### config.mk
export PLATFORM = asap7
export DESIGN_NAME = imm_gen_pipe
export DESIGN_NICKNAME = d
export VERILOG_FILES = /design/src/rtl/imm_gen_pipe_pkg.sv /design/src/rtl/imm_decode.sv /design/src/rtl/imm_gen_pipe.sv
export SDC_FILE = /design/constraint.sdc
export NUM_CORES = 1
export LEC_CHECK = 0
export BUFFER_PORTS_ARGS = -buffer_cell BUFx2_ASAP7_75t_R
export CAP_MARGIN = 5
export CORE_MARGIN = 1
export CORE_UTILIZATION = 31
export CORNER = WC
export CTS_BUF_LIST = BUFx4_ASAP7_75t_R
export CTS_CLUSTER_SIZE = 30
export DETAILED_ROUTE_END_ITERATION = 7
export PLACE_DENSITY = 0.48
export SYNTH_ARGS = -nofsm -noshare
export SYNTH_HDL_FRONTEND = slang
export SYNTH_SLANG_ARGS = --single-unit
export TNS_END_PERCENT = 10
### constraint.sdc
# times in ps, capacitances in fF
create_clock -name i_clk -period 400 [get_ports i_clk]
set_clock_uncertainty 10 [all_clocks]
set_input_delay 80 -clock i_clk [delete_from_list [all_inputs] [get_ports i_clk]]
set_output_delay 80 -clock i_clk [all_outputs]
set_load 2 [all_outputs]
### src/rtl/imm_gen_pipe_pkg.sv
// Shared types and RISC-V opcode constants for the decode-stage immediate generator.
package imm_gen_pipe_pkg;

    typedef enum logic [2:0] {
        FMT_R   = 3'd0,
        FMT_I   = 3'd1,
        FMT_S   = 3'd2,
        FMT_B   = 3'd3,
        FMT_U   = 3'd4,
        FMT_J   = 3'd5,
        FMT_ILL = 3'd6
    } imm_fmt_t;

    localparam logic [6:0] LOAD      = 7'b0000011;
    localparam logic [6:0] OP_IMM    = 7'b0010011;
    localparam logic [6:0] OP_IMM_32 = 7'b0011011;
    localparam logic [6:0] JALR      = 7'b1100111;
    localparam logic [6:0] SYSTEM    = 7'b1110011;
    localparam logic [6:0] STORE     = 7'b0100011;
    localparam logic [6:0] BRANCH    = 7'b1100011;
    localparam logic [6:0] LUI       = 7'b0110111;
    localparam logic [6:0] AUIPC     = 7'b0010111;
    localparam logic [6:0] JAL       = 7'b1101111;
    localparam logic [6:0] OP        = 7'b0110011;
    localparam logic [6:0] OP_32     = 7'b0111011;

endpackage

### src/rtl/imm_decode.sv
// Combinational opcode classifier and sign-extended immediate builder.
module imm_decode
    import imm_gen_pipe_pkg::*;
#(
    parameter int XLEN = 64,
    parameter int ILEN = 32
) (
    input  logic [ILEN-1:0] i_instr,
    output logic [XLEN-1:0] o_imm,
    output imm_fmt_t        o_fmt,
    output logic            o_illegal
);

    logic [31:0] imm32;

    // Every legal opcode ends in 2'b11, so a bad low pair simply misses all case items.
    always_comb begin
        imm32     = '0;
        o_fmt     = FMT_ILL;
        o_illegal = 1'b1;
        unique case (i_instr[6:0])
            LOAD, OP_IMM, OP_IMM_32, JALR, SYSTEM: begin
                o_fmt     = FMT_I;
                o_illegal = 1'b0;
                imm32     = {{20{i_instr[31]}}, i_instr[31:20]};
            end
            STORE: begin
                o_fmt     = FMT_S;
                o_illegal = 1'b0;
                imm32     = {{20{i_instr[31]}}, i_instr[31:25], i_instr[11:7]};
            end
            BRANCH: begin
                o_fmt     = FMT_B;
                o_illegal = 1'b0;
                imm32     = {{20{i_instr[31]}}, i_instr[7], i_instr[30:25], i_instr[11:8], 1'b0};
            end
            LUI, AUIPC: begin
                o_fmt     = FMT_U;
                o_illegal = 1'b0;
                imm32     = {i_instr[31:12], 12'b0};
            end
            JAL: begin
                o_fmt     = FMT_J;
                o_illegal = 1'b0;
                imm32     = {{12{i_instr[31]}}, i_instr[19:12], i_instr[20], i_instr[30:21], 1'b0};
            end
            OP, OP_32: begin
                o_fmt     = FMT_R;
                o_illegal = 1'b0;
            end
            default: ;
        endcase
    end

    assign o_imm = XLEN'($signed(imm32));

endmodule

### src/rtl/imm_gen_pipe.sv
// Pipelined immediate generator: decode feeds a 2-entry skid buffer with a registered in_ready.
module imm_gen_pipe
    import imm_gen_pipe_pkg::*;
#(
    parameter int XLEN = 64,
    parameter int ILEN = 32
) (
    input  logic            i_clk,
    input  logic            i_rst_n,
    input  logic            i_in_valid,
    output logic            o_in_ready,
    input  logic [ILEN-1:0] i_instr,
    output logic            o_out_valid,
    input  logic            i_out_ready,
    output logic [XLEN-1:0] o_imm,
    output logic [2:0]      o_fmt,
    output logic            o_illegal
);

    if (ILEN != 32) begin : g_bad_ilen
        $error("imm_gen_pipe: ILEN must be 32");
    end
    if (XLEN != 32 && XLEN != 64) begin : g_bad_xlen
        $error("imm_gen_pipe: XLEN must be 32 or 64");
    end

    typedef struct packed {
        logic [XLEN-1:0] imm;
        imm_fmt_t        fmt;
        logic            illegal;
    } imm_entry_t;

    imm_entry_t dec_entry;
    imm_entry_t head_q, head_d;
    imm_entry_t tail_q, tail_d;
    logic [1:0] count_q, count_d;
    logic       in_ready_q, in_ready_d;
    logic       push, pop;

    imm_decode #(
        .XLEN(XLEN),
        .ILEN(ILEN)
    ) u_decode (
        .i_instr  (i_instr),
        .o_imm    (dec_entry.imm),
        .o_fmt    (dec_entry.fmt),
        .o_illegal(dec_entry.illegal)
    );

    assign push = i_in_valid & in_ready_q;
    assign pop  = (count_q != 2'd0) & i_out_ready;

    // Pop shifts tail into head first, then a push lands in the first free slot.
    // The tail is zeroed when vacated so an empty buffer shows all-zero outputs.
    always_comb begin
        head_d  = head_q;
        tail_d  = tail_q;
        count_d = count_q;
        if (pop) begin
            head_d  = tail_q;
            tail_d  = '0;
            count_d = count_q - 2'd1;
        end
        if (push) begin
            if (count_d == 2'd0) begin
                head_d = dec_entry;
            end else begin
                tail_d = dec_entry;
            end
            count_d = count_d + 2'd1;
        end
        in_ready_d = (count_d < 2'd2);
    end

    always_ff @(posedge i_clk) begin
        if (!i_rst_n) begin
            head_q     <= '0;
            tail_q     <= '0;
            count_q    <= 2'd0;
            in_ready_q <= 1'b0;
        end else begin
            head_q     <= head_d;
            tail_q     <= tail_d;
            count_q    <= count_d;
            in_ready_q <= in_ready_d;
        end
    end

    assign o_in_ready  = in_ready_q;
    assign o_out_valid = (count_q != 2'd0);
    assign o_imm       = head_q.imm;
    assign o_fmt       = head_q.fmt;
    assign o_illegal   = head_q.illegal;

endmodule

### asap7_excerpts/config.mk
# Excerpt of asap7/config.mk
# A value set with ?= is a default, which the design's own settings replace.
export DONT_USE_CELLS          = *x1p*_ASAP7* *xp*_ASAP7*
export DONT_USE_CELLS          += SDF* ICG*
export IO_PLACER_H             ?= M4
export IO_PLACER_V             ?= M5
export PLACE_DENSITY ?= 0.60
export MIN_ROUTING_LAYER       ?= M2
export MIN_CLK_ROUTING_LAYER   ?= M4
export MAX_ROUTING_LAYER       ?= M7
### asap7_excerpts/tech.lef
# Excerpt of asap7/lef/asap7_tech_1x_201209.lef
LAYER M1
  TYPE ROUTING ;
  DIRECTION VERTICAL ;
  PITCH 0.036 ;
  WIDTH 0.018 ;
END M1
LAYER M2
  TYPE ROUTING ;
  DIRECTION HORIZONTAL ;
  WIDTH 0.018 ;
  PITCH 0.045 0.036 ;
END M2
LAYER M3
  TYPE ROUTING ;
  DIRECTION VERTICAL ;
  PITCH 0.036 ;
  WIDTH 0.018 ;
END M3
LAYER M4
  TYPE ROUTING ;
  DIRECTION HORIZONTAL ;
  PITCH 0.048 ;
  WIDTH 0.024 ;
END M4
LAYER M5
  TYPE ROUTING ;
  DIRECTION VERTICAL ;
  PITCH 0.048 ;
  WIDTH 0.024 ;
END M5
LAYER M6
  TYPE ROUTING ;
  DIRECTION HORIZONTAL ;
  PITCH 0.064 ;
  WIDTH 0.032 ;
END M6
LAYER M7
  TYPE ROUTING ;
  DIRECTION VERTICAL ;
  PITCH 0.064 ;
  WIDTH 0.032 ;
  TYPE ROUTING ;
  DIRECTION VERTICAL ;
END M7
# Excerpt of asap7/lef/asap7sc7p5t_28_R_1x_220121a.lef
SITE asap7sc7p5t
  CLASS CORE ;
  SIZE 0.054 BY 0.270 ;
END asap7sc7p5t
### asap7_excerpts/setRC.tcl
# Excerpt of asap7/setRC.tcl
# Resistance in kohm and capacitance in fF, per um of wire. Final timing uses extracted values instead.
set_layer_rc -layer M2 -resistance 4.62311E-02 -capacitance 1.84542E-01
set_layer_rc -layer M3 -resistance 3.63251E-02 -capacitance 1.53955E-01
set_layer_rc -layer M4 -resistance 2.03083E-02 -capacitance 1.89434E-01
set_layer_rc -layer M5 -resistance 1.93005E-02 -capacitance 1.71593E-01
set_layer_rc -layer M6 -resistance 1.18619E-02 -capacitance 1.76146E-01
set_layer_rc -layer M7 -resistance 1.25311E-02 -capacitance 1.47030E-01
set_wire_rc -signal -resistance 3.23151E-02 -capacitance 1.73323E-01
set_wire_rc -clock -resistance 5.13971E-02 -capacitance 1.44549E-01
### asap7_excerpts/cells.lib
/* An excerpt, not the whole library; the values are those that the flow read. Cells: for some kinds
   of gate, the type with the most instances after synthesis of the first run. Some cells of the
   worst setup path after layout of the first run are included. Some of that path's arcs have their
   delay table, in full. All files have the units and conditions of the first. Other cells,
   attributes and tables are omitted. */
/* asap7/lib/NLDM/asap7sc7p5t_INVBUF_RVT_SS_nldm_220122.lib.gz */
library (asap7sc7p5t_INVBUF_RVT_SS_nldm_211120) {
  delay_model : table_lookup;
  capacitive_load_unit (1,ff);
  leakage_power_unit : "1pW";
  time_unit : "1ps";
  voltage_unit : "1V";
  nom_temperature : 100;
  nom_voltage : 0.63;
  operating_conditions (PVT_0P63V_100C) {
    process : 1;
    temperature : 100;
    voltage : 0.63;
  }
  lu_table_template (delay_template_7x7_x1) {
    variable_1 : input_net_transition;
    variable_2 : total_output_net_capacitance;
  }
  cell (BUFx12f_ASAP7_75t_R) {
    area : 0.26244;
    pin (Y) {
      direction : output;
      function : "A";
      timing () {
        related_pin : "A";
        timing_sense : positive_unate;
        timing_type : combinational;
        cell_rise (delay_template_7x7_x1) {
          index_1 ("5, 10, 20, 40, 80, 160, 320");
          index_2 ("5.76, 11.52, 23.04, 46.08, 92.16, 184.32, 368.64");
          values ( \
            "20.9181, 24.8557, 31.7963, 44.8584, 70.4563, 121.402, 223.122", \
            "22.8209, 26.7596, 33.6961, 46.7635, 72.3666, 123.319, 225.032", \
            "26.4584, 30.3715, 37.3318, 50.3473, 75.9606, 126.935, 228.668", \
            "32.95, 36.8993, 43.8158, 56.9376, 82.5666, 133.532, 235.264", \
            "42.113, 46.1799, 53.2984, 66.4738, 92.1066, 143.016, 244.75", \
            "54.9534, 59.3618, 66.6964, 79.9182, 105.558, 156.542, 258.21", \
            "72.1665, 77.2751, 85.1705, 98.586, 124.202, 175.113, 277.101" \
          );
        }
      }
    }
    pin (A) {
      direction : input;
      capacitance : 2.17579;
    }
  }
  cell (INVx1_ASAP7_75t_R) {
    area : 0.04374;
    leakage_power () {
      value : 707.158;
    }
    pin (Y) {
      direction : output;
      function : "!A";
    }
    pin (A) {
      direction : input;
      capacitance : 0.578766;
    }
  }
}
/* asap7/lib/NLDM/asap7sc7p5t_OA_RVT_SS_nldm_211120.lib.gz */
library (asap7sc7p5t_OA_RVT_SS_nldm_211120) {
  cell (OA211x2_ASAP7_75t_R) {
    area : 0.11664;
    leakage_power () {
      value : 2244.72;
    }
    pin (Y) {
      direction : output;
      function : "(A1 * B * C) + (A2 * B * C)";
    }
    pin (A1) {
      direction : input;
      capacitance : 0.452518;
    }
    pin (A2) {
      direction : input;
      capacitance : 0.481403;
    }
    pin (B) {
      direction : input;
      capacitance : 0.364942;
    }
    pin (C) {
      direction : input;
      capacitance : 0.375156;
    }
  }
}
/* asap7/lib/NLDM/asap7sc7p5t_SEQ_RVT_SS_nldm_220123.lib */
library (asap7sc7p5t_SEQ_RVT_SS_nldm_220123) {
  cell (DFFHQNx1_ASAP7_75t_R) {
    area : 0.2916;
    leakage_power () {
      value : 3148.24;
    }
    pin (QN) {
      direction : output;
      function : "IQN";
    }
    pin (CLK) {
      direction : input;
      capacitance : 0.446638;
    }
    pin (D) {
      direction : input;
      capacitance : 0.524726;
    }
    ff (IQN,IQNN) {
      clocked_on : "CLK";
      next_state : "!D";
    }
  }
}
/* asap7/lib/NLDM/asap7sc7p5t_SIMPLE_RVT_SS_nldm_211120.lib.gz */
library (asap7sc7p5t_SIMPLE_RVT_SS_nldm_211120) {
  lu_table_template (delay_template_7x7_x1) {
    variable_1 : input_net_transition;
    variable_2 : total_output_net_capacitance;
  }
  cell (NAND2x1_ASAP7_75t_R) {
    area : 0.08748;
    leakage_power () {
      value : 1019.9;
    }
    pin (Y) {
      direction : output;
      function : "(!A) + (!B)";
      timing () {
        related_pin : "A";
        timing_sense : negative_unate;
        timing_type : combinational;
        cell_rise (delay_template_7x7_x1) {
          index_1 ("5, 10, 20, 40, 80, 160, 320");
          index_2 ("0.72, 1.44, 2.88, 5.76, 11.52, 23.04, 46.08");
          values ( \
            "15.0962, 19.883, 29.2549, 47.7918, 84.6969, 158.391, 305.688", \
            "16.7544, 21.5823, 30.9931, 49.4975, 86.3887, 160.096, 307.408", \
            "20.3222, 25.1208, 34.5319, 53.1347, 90.0094, 163.691, 310.89", \
            "27.0473, 32.5429, 42.1174, 60.3528, 97.3364, 171.251, 318.23", \
            "36.5192, 44.0199, 56.3233, 75.6876, 112.783, 186.234, 333.076", \
            "49.6106, 59.9014, 76.6312, 102.907, 143.096, 216.843, 363.528", \
            "67.8863, 81.7722, 104.887, 140.586, 195.538, 278.349, 425.004" \
          );
        }
      }
    }
    pin (A) {
      direction : input;
      capacitance : 0.924899;
    }
    pin (B) {
      direction : input;
      capacitance : 0.924444;
    }
  }
}
; ---- Word level (Yosys, flattened, before mapping)
; Cells that the tools add are included.
[totals]
register_bits = 139
input_bits = 36
out_inout_bits = 70
wordCells = 42
[classes]
add_sub_neg = 2
magnitude_cmp = 1
eq_ne = 12
n_mux = 11
bitwise = 2
n_reduce_logical = 6
[ops]
columns = cell, n
row1 = 2-to-1 mux 68 bit, 6
row2 = case mux 32 bit (5 select lines), 1
row3 = "== test 7 x 6 -> 1 bit, second input constant", 4
row4 = "== test 7 bit, second input constant", 4
row5 = "== test 7 x 5 -> 1 bit, second input constant", 3
row6 = case mux 3 bit (6 select lines), 1
row7 = OR reduction 12 bit, 1
row8 = "== test 7 x 2 -> 1 bit, second input constant", 1
row9 = OR reduction 5 bit, 1
row10 = 2-to-1 mux 2 bit, 2
row11 = OR reduction 2 bit, 2
row12 = "adder 2 x 1 -> 2 bit, second input constant", 1
row13 = AND 1 bit, 2
row14 = zero test 2 bit, 1
row15 = "< comparator 2 bit, second input constant", 1
row16 = nonzero test 2 bit, 1
row17 = "subtractor 2 x 1 -> 2 bit, second input constant", 1
row18 = 2-to-1 mux 1 bit, 1

; ---- Depth between registers and ports, before layout
; Gate-level depths: netlist of the first run.
[logic_depth]
ltp_word = 6
ltp_mapped = 8

; ---- Cells and area by module
; A second synthesis of the first run with hierarchy kept.
[hier_totals]
hier_cells = 880
hier_area_um2 = 107.003
[modules_own_cells]
columns = module, n_inst, cells_each, area_each_um2, seq_area_each_um2
row1 = imm_gen_pipe, 1, 771, 96.680, 40.532
row2 = imm_decode, 1, 109, 10.323, 0.000

; ---- Least setup slack after synthesis of the first run
; OpenSTA, ideal clock, no wires.
[synth_timing]
kind = input port to flip-flop
startpoint = input port i_instr[1]
endpoint = register head_q, in the netlist o_imm[33]
arrival_time_ps = 385.0
required_time_ps = 361.8
path_slack_ps = -23.2
stages = 7
path_buffers = 1
cell_sequence = AND2x2 > AND5x1 > AO21x2 > OR3x2 > AND4x2 > BUFx6f > AO21x2
[synth_between]
elab_chain_cells = 5
[synth_lines]
columns = item, line
row1 = from (decl), imm_gen_pipe.sv:12  ; input logic [ILEN-1:0] i_instr,
row2 = "== test 7 x 2 -> 1 bit, or another cell as far along", imm_decode.sv:21  ; unique case (i_instr[6:0])
row3 = OR reduction 5 bit / OR reduction 2 bit (equally long branches), --
row4 = case mux 32 bit (5 select lines) (*), imm_decode.sv:21
row5 = 2-to-1 mux 68 bit (*), imm_gen_pipe.sv:65  ; if (count_d == 2'd0) begin
row6 = 2-to-1 mux 68 bit (*), imm_gen_pipe.sv:64  ; if (push) begin
row7 = to (signal assigned), imm_gen_pipe.sv:77  ; head_q <= '0;
row8 = to (signal assigned), imm_gen_pipe.sv:82  ; head_q <= head_d;
row9 = to (decl), imm_gen_pipe.sv:34  ; imm_entry_t head_q, head_d;
; Mark *: on every way between the ends. The rest lies on a longest branch, timed or not.
; A chain may end at the register's enable or synchronous reset.

; ---- Worst setup path in the final report of the first run
[layout_timing]
startpoint = register count_q[1]
endpoint = output port o_out_valid
[layout_between]
elab_chain_cells = 1
[layout_lines]
columns = item, line
row1 = from (decl), imm_gen_pipe.sv:36  ; logic [1:0] count_q, count_d;
row2 = from (signal assigned), imm_gen_pipe.sv:84  ; count_q <= count_d;
row3 = nonzero test 2 bit, imm_gen_pipe.sv:90  ; assign o_out_valid = (count_q != 2'd0);
row4 = to (decl), imm_gen_pipe.sv:13  ; output logic o_out_valid,
; No other way between the ends.

; ---- Cells and area after synthesis of the first run, for the excerpt's cell types
[synth_cell_usage]
columns = cell_type, n, area_um2
row1 = DFFHQNx1, 139, 40.532
row2 = INVx1, 82, 3.587
row3 = NAND2x1, 69, 6.036
row4 = OA211x2, 66, 7.698
row5 = BUFx12f, 1, 0.262
row6 = types not in the excerpt (28), 413, 40.795
row7 = total, 770, 98.911

; ---- Cell delays on the worst setup path of the routed design of the first run
; With extracted wires. A load is pins plus wire; the timer also models wire resistance, so a delay can differ from the table's value at that load.
[layout_launch]
kind = flip-flop to output port
launch_clk_at_ps = 112.1
[layout_arcs]
columns = cell_type, pins, edge_in_out, wire_delay_in_ps, input_slew_ps, fanout, load_fF, arc_delay_ps, out_arrival_ps
row1 = DFFHQNx1, CLK->QN, rise->fall, 0.0, 42.1, 2, 1.63, 91.7, 203.8
row2 = NAND2x1, A->Y, fall->rise, 0.1, 42.2, 3, 2.43, 39.7, 243.7
row3 = BUFx3, A->Y, rise->rise, 0.4, 49.3, 2, 2.81, 39.7, 283.7
row4 = BUFx12f, A->Y, rise->rise, 0.2, 20.8, 2, 2.51, 24.5, 308.4
row5 = BUFx6f, A->Y, rise->rise, 0.4, 10.0, 1, 2.33, 21.6, 330.4
[layout_capture]
arrival_time_ps = 330.8
required_time_ps = 310.0
path_slack_ps = -20.8

==> flow_summary.ini, run 1 <==
[die]
core-area_um2 = 313
placementRows = 65
die_h_um = 19.9
dieArea_um2 = 394
pin_count = 106
start_util_pct = 31.6
die_w_um = 19.9

[synth]
postSynthAreaPerCell_um2 = 0.128
synth_cells = 770
syn_area_um2 = 98.9
ys_ff_latch = 139
synth.yosys.seq_area_share_pct = 41.0
synthFlopType = DFFHQNx1
yosysUniqueCellTypes = 33
yosysWarnings = 1
async_flop_share_pct = 0
synth_nets = 806

[finish]
multi_input_area_um2 = 44.8
antennaDiodeCount = 0
fin_cells = 1020
final_common_cell = BUFx2
drive_above_1_share_pct = 48.2
synthToLayoutAreaGrowth_pct = 17.2
final_cell_mix = BUFx2 (154), DFFHQNx1 (139), INVx1 (82)
fill_cells = 1614
post-route-util_pct = 37.1
num-nets-final = 913
regArea_um2 = 40.5

[clock_network]
cts_tree = done
numCtsBuffers = 17
cts_max_level = 4
clockBufferDepth = 2
clk_pin_slew_worst_paths_ps = 42
cts.sink_count = 139
clk_latency_ps = 112
root_buffer = BUFx4

[grt]
grt_pass1_vias = 6224
overflow = 0
grt_first_pass_wirelength_um = 3380
grt_max_degree = 37
grt_usage_pct = 6.90

[sta]
setup_slack_ps = -20.8
finalHoldViolCount = 0
slew_violations = 0
fin_crit_sh_pct = 105
worstMarginPinSlew_ps = 135
min_period_ps = 421
setup_viol = 47
timing.fmax_mhz = 2380
max_slew_margin_pct = 57.8
fin_setup_tns_ps = -438
grt_setup_unrepaired = yes

[route]
wl_m2_um = 1010
route.detailed.drc = 0
drt_wl_total_um = 2220
wl_m4_um = 140
drt_pass1_iterations = 4
drt-initial-drc-count = 151
vias_per_cell = 6.70
vias = 6836
routed-wl-m3_um = 1020
ant_nets = 0
routedWlPerCell_um = 2.18

[power]
p_leak_uw = 1.71
sequentialPowerShare_pct = 49.2
combPwrFrac_pct = 17.1
p_int_uw = 482
p_clk_share_pct = 33.7
switchingPower_uw = 213
power.density_nw_per_um2 = 6010
peakVddDrop_mv = 1.75
swShare_pct = 30.6

[placement]
dp_hpwl_um = 1570
gp_congestion = 0.532
post-place-cells = 972
port_buffers = 105

[worst_setup_path]
critical_path.endpoint_type = primary output
worst-endpoint-arrival_ps = 331
path_max_fanout = 3
cp_data_required_time_ps = 310
cp-start-kind = flop
critPathKind = reg -> out

[hold_path]
hp-class = in -> reg

[outcome]
status = finished with violations
failed_checks = negative setup slack

[run]
max-cap-violations = 0
[final timing paths]
check | start | endpoint | slack, ps | cells after the start
max | count_q[1] | o_out_valid | -21 | 4
min | i_rst_n | count_q[0] | 14 | 2
max reg2reg | count_q[0] | tail_q[30] | -19 | 6
min reg2reg | tail_q[36] | tail_q[36] | 68 | 1
[synth_stat cells (15+ instances only)]
cell type    n  share of area [%]
BUFx6f      22                3.2
NOR2x1      15                1.3
OA21x2      43                4.4
OA211x2     66                7.8
NAND2x1     69                6.1
DFFHQNx1   139                 41
AO21x2      32                3.3
AND2x2      30                2.7
AO21x1      40                3.5
BUFx3       21                1.9
BUFx2       66                4.9
AND3x1      33                2.9
OAI21x1     49                5.8
INVx1       82                3.6
[worst max-delay path, cell delays in order, from the launching register on]
cell and delay, ps:
DFFHQNx1 92, NAND2x1 40, BUFx3 40, BUFx12f 24, BUFx6f 22
[cell type report]
type | instances | area share [%]
Clock buffer | 17 | 1.50
Clock inverter | 15 | 3.22
Inverter | 84 | 3.20
Multi-Input combinational cell | 435 | 38.7
Sequential cell | 139 | 35.0
Tap cell | 130 | 3.27
Timing Repair Buffer | 200 | 15.2
[per-layer routing]
metal	global-route usage [%]	up-vias	share of wire, %
M1	-	2766	-
M2	17.2	3720	45
M3	12.9	278	46
M4	2.15	72	6.3
M5	1.54	0	2.5
M6	0	0	0
M7	0	-	0
[metrics by stage]
step / worst slack (ps) / power [µW] / instance area (µm²) / hold slack, ps
global placement: -57.8 / 472 / 108 / 69.2
global route: -41.9 / 719 / 116 / 8.13
detailed placement: -60.7 / 472 / 108 / 69.8
finish: -20.8 / 697 / 116 / 13.6
CTS: -26.9 / 701 / 115 / 10.1
floorplan: -11.4 / 447 / 99.2 / 68.0
[registers in the layout (all words and copies together), names as in the netlist]
register    flops
tail_q         68
count_q         2
o_in_ready      1
o_imm          64
o_fmt           3
o_illegal       1
[power by group through the flow]
| stage | registers [µW] | clock network (µW) | logic (µW) |
|---|---|---|---|
| 2_1_floorplan | 357 | 0 | 90.8 |
| 3_3_place_gp | 357 | 0 | 115 |
| 3_5_place_dp | 357 | 0 | 114 |
| 4_1_cts | 343 | 238 | 119 |
| 5_1_grt | 344 | 249 | 126 |
| 6_report | 343 | 235 | 119 |
[logic make-up (layout without fill, tap and decap cells)]
group	count (synthesis)	count (layout)	synth area share (%)
flip-flops	139	139	41.0
XOR/XNOR	1	1	0.162
buffers and inverters	199	316	14.6
AO/OA/AOI/OAI	251	253	27.7
AND/OR/NAND/NOR	180	181	16.6
[timing repair]
action | in CTS | in global routing
setup endpoints to repair | 24 | 121
setup buffers | 5 | 1
pin swaps | 8 | 11
hold endpoints to repair | 6 | 0
gates cloned | 3 | 1
gates resized for setup | 19 | 9
hold buffers | 6 | 0
No activity file was read; power rests on OpenSTA's default activity.
==> run 2, diff against run 1 <==
- PLACE_DENSITY: 0.48 -> 0.46
- clock period: 400 -> 530 ps (I/O delays scaled with it)
==> run 2 against run 1 <==
  * Largest power group unchanged
  * Setup slack better by 52 ps
  * First-iteration DRC count increased by 17%
  * Largest cell class unchanged
  * Core utilization is 3.5 points lower
  * Combinational power shrank 34%
  * Non-clock buffer count decreased by 71
  * Highest routed layer unchanged
  * Global-route usage down 0.22 points
  * Power shrank 30%
  * The flow now finishes without violations
  * Via count decreased by 3.1%
  * Cell count down 7.5%
  * Register-to-register slack improved by 56 ps
==> flow_summary.ini, run 2 (synthesized netlist as in run 1, its figures left out) <==
[outcome]
status = completed

[route]
vias = 6627
ant_nets = 0
drt-initial-drc-count = 176
drt_wl_total_um = 2130
route.detailed.drc = 0
drt_pass1_iterations = 4
routed-wl-m3_um = 977
vias_per_cell = 7.02
routedWlPerCell_um = 2.26
wl_m2_um = 929
wl_m4_um = 141

[sta]
fin_setup_tns_ps = 0
timing.fmax_mhz = 2010
finalHoldViolCount = 0
setup_viol = 0
fin_crit_sh_pct = 94.1
worstMarginPinSlew_ps = 195
grt_setup_unrepaired = no
min_period_ps = 499
slew_violations = 0
max_slew_margin_pct = 39.0

[worst_setup_path]
cp_data_required_time_ps = 414
path_max_fanout = 22
critical_path.endpoint_type = primary output
crit_chain = NAND2x2, BUFx4f, BUFx2
crit_path_max_incr_delay_ps = 105
critPathKind = reg -> out
worst-endpoint-arrival_ps = 383
cpMaxStageDelayCell = DFFHQNx1
cp-start-kind = flop

[grt]
grt_first_pass_wirelength_um = 3300
grt_max_degree = 41
grt_pass1_vias = 6281
grt_usage_pct = 6.68
overflow = 0

[finish]
final_common_cell = DFFHQNx1
post-route-util_pct = 33.6
final_area_um2 = 105
fin_cells = 944
fill_cells = 1542
synthToLayoutAreaGrowth_pct = 6.21
regMostFlops = tail_q
antennaDiodeCount = 0
num-nets-final = 839
largest_reg_flops = 68
drive_above_1_share_pct = 43.2
final_cell_mix = DFFHQNx1 (139), BUFx2 (115), INVx1 (82)

[power]
swShare_pct = 28.6
combPwrFrac_pct = 16.1
p_clk_share_pct = 30.9
power.density_nw_per_um2 = 4670
p_total_uw = 490
sequentialPowerShare_pct = 53.0
switchingPower_uw = 140
p_int_uw = 348
peakVddDrop_mv = 1.20
p_leak_uw = 1.48

[die]
core-area_um2 = 313
placementRows = 65
die_w_um = 19.9
start_util_pct = 31.6
die_h_um = 19.9
pin_count = 106
dieArea_um2 = 394

[placement]
post-place-cells = 913
port_buffers = 105
gp_congestion = 0.528
placed_area_um2 = 102
dp_hpwl_um = 1480

[clock_network]
cts_max_level = 4
cts_tree = done
clockBufferDepth = 2
root_buffer = BUFx4
clk_pin_slew_worst_paths_ps = 38
clk_latency_ps = 112
numCtsBuffers = 17
hold_buffers = 0
cts.sink_count = 139

[run]
max-cap-violations = 0

[hold_path]
hp-class = in -> reg
## run 2: layer usage
| layer | up-vias | share of wire [%] | GRT usage [%] |
|---|---|---|---|
| M1 | 2607 | - | - |
| M2 | 3652 | 44 | 15.8 |
| M3 | 292 | 46 | 12.8 |
| M4 | 76 | 6.6 | 2.00 |
| M5 | 0 | 3.8 | 2.11 |
| M6 | 0 | 0 | 0 |
| M7 | - | 0 | 0 |
## run 2: worst max-delay path, delay by kind of cell, from the launching register on
family,cells,cell delay [ps]
AND/OR/NAND/NOR,1,48
flip-flops,1,105
buffers and inverters,2,111
## run 2: final cells by class
cell class	instances	area, µm²	area share, %
clock buffers	17	1.74	1.65
repair buffers	129	9.87	9.40
clock inverters	13	1.39	1.32
well taps	130	3.79	3.61
flip-flops and latches	139	40.5	38.6
multi-input cells	432	44.0	41.9
inverters	84	3.70	3.53
## run 2: path summary, 6_finish.rpt
| kind | from | to | slack [ps] | depth (start not counted) |
|---|---|---|---|---|
| setup reg to reg | count_q[0] | o_imm[30] | 37 | 6 |
| hold / removal | i_instr[30] | tail_q[14] | 17 | 2 |
| hold reg to reg | tail_q[53] | tail_q[53] | 69 | 1 |
| setup / recovery | count_q[0] | o_out_valid | 31 | 3 |
## run 2: metrics by stage
step / setup slack, ps / hold WS, ps
after global routing: 11.8 / 9.15
after detailed placement: 18.7 / 70.3
after global placement: 22.2 / 69.7
after floorplan: 80.8 / 68.0
after CTS: 6.23 / 13.3
final: 31.5 / 17.5
## run 2: power groups by stage
stage / clock network, µW / logic [µW] / registers, µW
floorplan: 0 / 68.5 / 269
global placement: 0 / 78.9 / 270
detailed placement: 0 / 79.5 / 270
CTS: 155 / 79.8 / 260
global route: 162 / 83.6 / 260
finish: 152 / 78.9 / 260
## run 2: repair_timing
action / in CTS / in global routing
hold endpoints to repair: 0 / 0
setup endpoints to repair: 1 / 1
setup buffers: 0 / 1
resized for setup: 3 / 0
